--- src/rtl/m_store_unit_if.sv ---
// Store-unit connection bundle: M-stage store request/status and the write bus to memory.
interface m_store_unit_if;
  logic [1:0]  M_StoreOp;
  logic        M_Valid;
  logic [31:0] M_Addr;
  logic [31:0] M_WD;
  logic        M_AdES;
  logic        M_Stall;
  logic        M_Busy;
  logic        bus_req;
  logic [31:0] bus_addr;
  logic [31:0] bus_wdata;
  logic [3:0]  bus_byteen;
  logic        bus_ack;

  modport slave (
    input  M_StoreOp, M_Valid, M_Addr, M_WD, bus_ack,
    output M_AdES, M_Stall, M_Busy, bus_req, bus_addr, bus_wdata, bus_byteen
  );

  modport master (
    output M_StoreOp, M_Valid, M_Addr, M_WD, bus_ack,
    input  M_AdES, M_Stall, M_Busy, bus_req, bus_addr, bus_wdata, bus_byteen
  );
endinterface

--- src/rtl/m_store_unit.sv ---
// M-stage store buffer: packs sw/sh/sb into lane-aligned writes, queues them in a
// small FIFO and drains the head to memory over a req/ack bus with registered outputs.
module m_store_unit #(
  parameter int DEPTH = 2
) (
  input  logic          clk,
  input  logic          reset,
  m_store_unit_if.slave m
);

  localparam int PTR_W = (DEPTH > 2) ? 2 : 1;
  localparam int CNT_W = PTR_W + 1;
  localparam logic [CNT_W-1:0] CNT_FULL = CNT_W'(DEPTH);

  localparam logic [1:0] OP_NONE = 2'b00;
  localparam logic [1:0] OP_SW   = 2'b01;
  localparam logic [1:0] OP_SH   = 2'b10;
  localparam logic [1:0] OP_SB   = 2'b11;

  localparam logic [1:0] ST_EMPTY   = 2'b00;
  localparam logic [1:0] ST_PARTIAL = 2'b01;
  localparam logic [1:0] ST_FULL    = 2'b10;

  // Returns {byteen, wdata}; narrow stores replicate the low bytes across all lanes.
  function automatic logic [35:0] pack_store(input logic [1:0]  op,
                                             input logic [1:0]  lane,
                                             input logic [31:0] wd);
    logic [35:0] r;
    case (op)
      OP_SW:   r = {4'b1111, wd};
      OP_SH:   r = lane[1] ? {4'b1100, wd[15:0], wd[15:0]}
                           : {4'b0011, wd[15:0], wd[15:0]};
      OP_SB:   r = {4'b0001 << lane, {4{wd[7:0]}}};
      default: r = 36'd0;
    endcase
    return r;
  endfunction

  logic [CNT_W-1:0] count;
  logic [PTR_W-1:0] head;
  logic [PTR_W-1:0] tail;
  logic [1:0]       occ;

  logic [29:0] addr_mem [DEPTH];
  logic [31:0] data_mem [DEPTH];
  logic [3:0]  be_mem   [DEPTH];

  logic        st_req;
  logic        ades;
  logic        enq;
  logic        deq;
  logic [35:0] pk;

  logic [CNT_W-1:0] remain;
  logic [CNT_W-1:0] count_nxt;
  logic [PTR_W-1:0] head_nxt;
  logic [PTR_W-1:0] tail_nxt;

  logic        req_nxt;
  logic [29:0] addr_nxt;
  logic [31:0] wdata_nxt;
  logic [3:0]  be_nxt;

  logic        req_q;
  logic [29:0] addr_q;
  logic [31:0] wdata_q;
  logic [3:0]  be_q;

  always_comb begin
    occ = ST_PARTIAL;
    if (count == '0)
      occ = ST_EMPTY;
    else if (count == CNT_FULL)
      occ = ST_FULL;
  end

  always_comb begin
    st_req = m.M_Valid & (m.M_StoreOp != OP_NONE);
    ades   = st_req & (((m.M_StoreOp == OP_SW) & (m.M_Addr[1:0] != 2'b00)) |
                       ((m.M_StoreOp == OP_SH) & m.M_Addr[0]));
    enq    = st_req & ~ades & (occ != ST_FULL);
    deq    = (occ != ST_EMPTY) & m.bus_ack;
    pk     = pack_store(m.M_StoreOp, m.M_Addr[1:0], m.M_WD);
  end

  // Next-state of the queue and of the registered head presentation.
  always_comb begin
    remain    = count - CNT_W'(deq);
    count_nxt = remain + CNT_W'(enq);
    head_nxt  = deq ? head + PTR_W'(1) : head;
    tail_nxt  = enq ? tail + PTR_W'(1) : tail;
    req_nxt   = (count_nxt != '0);
    addr_nxt  = '0;
    wdata_nxt = '0;
    be_nxt    = '0;
    if (enq && (remain == '0)) begin
      // The incoming store becomes the head straight away.
      addr_nxt  = m.M_Addr[31:2];
      wdata_nxt = pk[31:0];
      be_nxt    = pk[35:32];
    end else if (req_nxt) begin
      addr_nxt  = addr_mem[head_nxt];
      wdata_nxt = data_mem[head_nxt];
      be_nxt    = be_mem[head_nxt];
    end
  end

  always_ff @(posedge clk) begin
    if (reset) begin
      count   <= '0;
      head    <= '0;
      tail    <= '0;
      req_q   <= 1'b0;
      addr_q  <= '0;
      wdata_q <= '0;
      be_q    <= '0;
    end else begin
      count   <= count_nxt;
      head    <= head_nxt;
      tail    <= tail_nxt;
      req_q   <= req_nxt;
      addr_q  <= addr_nxt;
      wdata_q <= wdata_nxt;
      be_q    <= be_nxt;
    end
  end

  always_ff @(posedge clk) begin
    if (enq) begin
      addr_mem[tail] <= m.M_Addr[31:2];
      data_mem[tail] <= pk[31:0];
      be_mem[tail]   <= pk[35:32];
    end
  end

  assign m.M_AdES     = ades;
  assign m.M_Stall    = st_req & ~ades & (occ == ST_FULL);
  assign m.M_Busy     = (occ != ST_EMPTY);
  assign m.bus_req    = req_q;
  assign m.bus_addr   = {addr_q, 2'b00};
  assign m.bus_wdata  = wdata_q;
  assign m.bus_byteen = be_q;

endmodule

--- src/flat_wrapper.sv ---
// flat-port wrapper written by rule: the top's interface ports become plain ports
module m_store_unit_flat 
#(
  parameter int DEPTH = 2
)
  (clk, reset, m_M_StoreOp, m_M_Valid, m_M_Addr, m_M_WD, m_bus_ack, m_M_AdES, m_M_Stall, m_M_Busy, m_bus_req, m_bus_addr, m_bus_wdata, m_bus_byteen);
  m_store_unit_if m_i ();
  input  logic clk;
  input  logic reset;
  input wire logic [$bits(m_i.M_StoreOp)-1:0] m_M_StoreOp;
  input wire logic [$bits(m_i.M_Valid)-1:0] m_M_Valid;
  input wire logic [$bits(m_i.M_Addr)-1:0] m_M_Addr;
  input wire logic [$bits(m_i.M_WD)-1:0] m_M_WD;
  input wire logic [$bits(m_i.bus_ack)-1:0] m_bus_ack;
  output wire logic [$bits(m_i.M_AdES)-1:0] m_M_AdES;
  output wire logic [$bits(m_i.M_Stall)-1:0] m_M_Stall;
  output wire logic [$bits(m_i.M_Busy)-1:0] m_M_Busy;
  output wire logic [$bits(m_i.bus_req)-1:0] m_bus_req;
  output wire logic [$bits(m_i.bus_addr)-1:0] m_bus_addr;
  output wire logic [$bits(m_i.bus_wdata)-1:0] m_bus_wdata;
  output wire logic [$bits(m_i.bus_byteen)-1:0] m_bus_byteen;
  assign m_i.M_StoreOp = m_M_StoreOp;
  assign m_i.M_Valid = m_M_Valid;
  assign m_i.M_Addr = m_M_Addr;
  assign m_i.M_WD = m_M_WD;
  assign m_i.bus_ack = m_bus_ack;
  assign m_M_AdES = m_i.M_AdES;
  assign m_M_Stall = m_i.M_Stall;
  assign m_M_Busy = m_i.M_Busy;
  assign m_bus_req = m_i.bus_req;
  assign m_bus_addr = m_i.bus_addr;
  assign m_bus_wdata = m_i.bus_wdata;
  assign m_bus_byteen = m_i.bus_byteen;
  m_store_unit #(.DEPTH(DEPTH)) u_core (.clk(clk), .reset(reset), .m(m_i));
endmodule
--- config.mk ---
export PLATFORM = ihp-sg13g2
export DESIGN_NAME = m_store_unit_flat
export DESIGN_NICKNAME = d
export VERILOG_FILES = /design/src/rtl/m_store_unit_if.sv /design/src/rtl/m_store_unit.sv /design/src/flat_wrapper.sv
export SDC_FILE = /design/constraint.sdc
export NUM_CORES = 1
export LEC_CHECK = 0
export BUFFER_PORTS_ARGS = -buffer_cell sg13g2_buf_2
export CAP_MARGIN = 20
export CORE_ASPECT_RATIO = 1.25
export CORE_MARGIN = 30
export CORE_UTILIZATION = 35
export CTS_CLUSTER_DIAMETER = 120
export DETAILED_ROUTE_END_ITERATION = 8
export HOLD_SLACK_MARGIN = 0.15
export PLACE_DENSITY = 0.62
export RECOVER_POWER = 50
export SKIP_CTS_REPAIR_TIMING = 1
export SLEW_MARGIN = 25
export SYNTH_ARGS = -nofsm -noshare
export SYNTH_HDL_FRONTEND = slang
export SYNTH_SLANG_ARGS = --single-unit
--- constraint.sdc ---
create_clock -name clk -period 1.4 [get_ports clk]
set_input_delay 0.14 -clock clk [delete_from_list [all_inputs] [get_ports clk]]
set_output_delay 0.14 -clock clk [all_outputs]
set_load 0.01 [all_outputs]
==> results.ini <==
[power]
vdd_drop_max_mv=23.0
p_leak_nw=1730
p_sw_share_pct=16.8
clkPwrFrac_pct=29.5
comb_power_share_pct=12.2
power_switching_mw=2.81
intPower_mw=13.9
p_seq_share_pct=58.3
p_per_area_mw_per_mm2=765

[synth]
seq_area_frac_synth_pct=59.2
synth_cells=813
syn_area_mm2=0.0168
synth_top_area_share_pct=59.2
ys_ff_latch=203
synthTopCellsByArea=dfrbpq_1, mux2_1, a21oi_1
post_synth_num_cell_types=28
synth_top_area_cell=dfrbpq_1
yosys_warnings=1
ys.flop_type=dfrbpq_1
avgSynthCellArea_um2=20.7

[cts]
clock-root-buffer=buf_8
cts.reportedPaths.clkPinSlew_ps=30
cts_buffers=31
clk_path_buf_depth=3
clock_latency_ps=300
cts_sinks=203
cts.htree.levels=2
cts_tree=done

[layout]
fillers=2756
area_growth_pct=30.0
final_cell_mix=tiehi, dfrbpq_1, mux2_1
utilization_pct=46.2
nets=1336
drive_gt1_share_pct=13.0
layout_commonest_cell=tiehi
insertedDiodeCount=0
final_area_mm2=0.0219

[placed_design]
place_area_mm2=0.0198
gp_congestion=0.542
numPortBuffers=139
dpl.hpwl_um=27500

[sta]
finalCritPeriodShare_pct=94.5
whs_ps=165
finalSetupTns_ps=0
tightest_slew_ps=232
hold_viol=0
drv_fanout=0
slew_violations=0
clock_skew_ps=7.79
rsz0062_at_grt=false
finalCriticalPeriod_ps=1320
fmax_mhz=756
relSlewSlack_pct=90.8
setup_viol=0

[detailed_routing]
vias=6755
antenna_left=0
vias_per_cell=5.33
dr.pass1.iters=4
drt_iter0_drc=278
drcViolationCount=0
wire_per_inst_um=27.5
totalWireLength_um=34900

[floorplan]
die-area_mm2=0.0781
n_tap_cell=0
fp.dieH_um=305
row_count=64
num_io_pins=142
die_x_um=256
core_mm2=0.0473
start_util_pct=35.6

[setup_path]
worstSetupStartpointType=input pin
critPathCaptureType=flip-flop
cp_top_family=buffers and inverters
cp_common_cell=a21oi_1
cpMaxStageDelayCell=dlygate4sd3_1
crit_buf_inv=3
r2r_slack_ps=140
crit_chain=buf_2 -> or2_1 -> a21o_1 -> a21oi_1 -> buf_1 -> mux2_1 -> a21oi_1 -> dlygate4sd3_1
worstPathArrival_ps=1500
worst-endpoint-required_ps=1580
path_class=in2reg
slowest_delay_ps=370
crit_fanout=6

[flow_run]
max-cap-violations=0

[outcome]
run_status=completed

[hold_path]
min_path_type=in2reg

[global_route]
grt_pass1_wl_um=51200
antenna_found_initial=0
grt_start_max_net_pins=9
grt_use_total_pct=5.77
overflow=0
grt_pass1_vias=6985

[per-layer routing]
| layer | routed length [µm] | GRT usage (%) | vias to the layer above |
|---|---|---|---|
| Metal3 | 14800 | 8.81 | 98 |
| Metal2 | 19400 | 14.8 | 2983 |
| Metal5 | 10 | 0 | - |
| Metal1 | - | - | 3672 |
| Metal4 | 574 | 0.0549 | 2 |
[state kept, by name (all words and copies together) (netlist names)]
register / cells
u_core.addr_q: 30
u_core.be_mem: 8
u_core.m.bus_byteen: 4
u_core.addr_mem: 60
u_core.count: 2
u_core.data_mem: 64
u_core.m.bus_wdata: 32
u_core.m.bus_req: 1
u_core.tail: 1
u_core.head: 1
[synth_stat cells (2+ instances only)]
cell / n
a21oi_1: 90
and2_1: 9
buf_1: 27
buf_2: 18
buf_4: 14
buf_8: 9
dfrbpq_1: 203
inv_1: 2
mux2_1: 134
nand2_1: 26
nand2b_1: 23
nand3_1: 67
nor2_1: 9
nor2b_1: 79
o21ai_1: 73
or2_1: 18
[worst register-to-register path: stages, from the launching register on]
cell and delay (ps):
dfrbpq_2 210, o21ai_1 120, xor2_1 200, buf_2 130, buf_8 80, buf_8 80, buf_2 120, nor2b_1 50
a21oi_1 80, o21ai_1 80
[through the flow]
stage	setup WS [ps]	cells	total power, mW
floorplan	270	1016	11.2
global placement	79.1	1188	11.7
detailed placement	29.2	1188	11.8
CTS	40.0	1222	16.8
global route	9.84	1267	17.3
finish	76.5	1267	16.7
[logic make-up after synthesis]
family,Yosys count,share of synthesized area (%)
compound gates,166,9.02
xor+xnor,1,0.0863
buf+inv,72,4.78
flops,203,59.2
mux,134,14.5
other cells,2,0.0863
simple gates,235,12.4
[power groups by stage]
stage                     Combinational (mW)  Sequential (mW)  Clock (mW)
after floorplan                         1.46             9.72           0
after global routing                    2.24             9.83        5.22
after detailed placement                1.98             9.82           0
after CTS                               2.00             9.76        5.02
final                                   2.05             9.74        4.93
after global placement                  1.96             9.79           0
[layout make-up]
| cell class | instances | area, µm² | share of cell area [%] |
|---|---|---|---|
| multi-input combinational | 536 | 6040 | 27.7 |
| timing repair buffer | 285 | 2910 | 13.3 |
| tie | 205 | 1490 | 6.81 |
| sequential | 203 | 9950 | 45.5 |
| clock buffer | 34 | 1430 | 6.56 |
| inverter | 4 | 29.0 | 0.133 |
[final timing paths]
check	startpoint	to	cells after the start
max	m_M_Addr[1]	u_core.count[1]$_SDFF_PP0_	8
min	m_M_WD[16]	u_core.m.bus_wdata[16]$_SDFF_PP0_	5
max reg2reg	u_core.count[0]$_SDFF_PP0_	u_core.addr_q[5]$_SDFF_PP0_	9
min reg2reg	u_core.be_mem[1][1]$_DFFE_PP_	u_core.be_mem[1][1]$_DFFE_PP_	1
No activity file was read; power rests on OpenSTA's default activity.
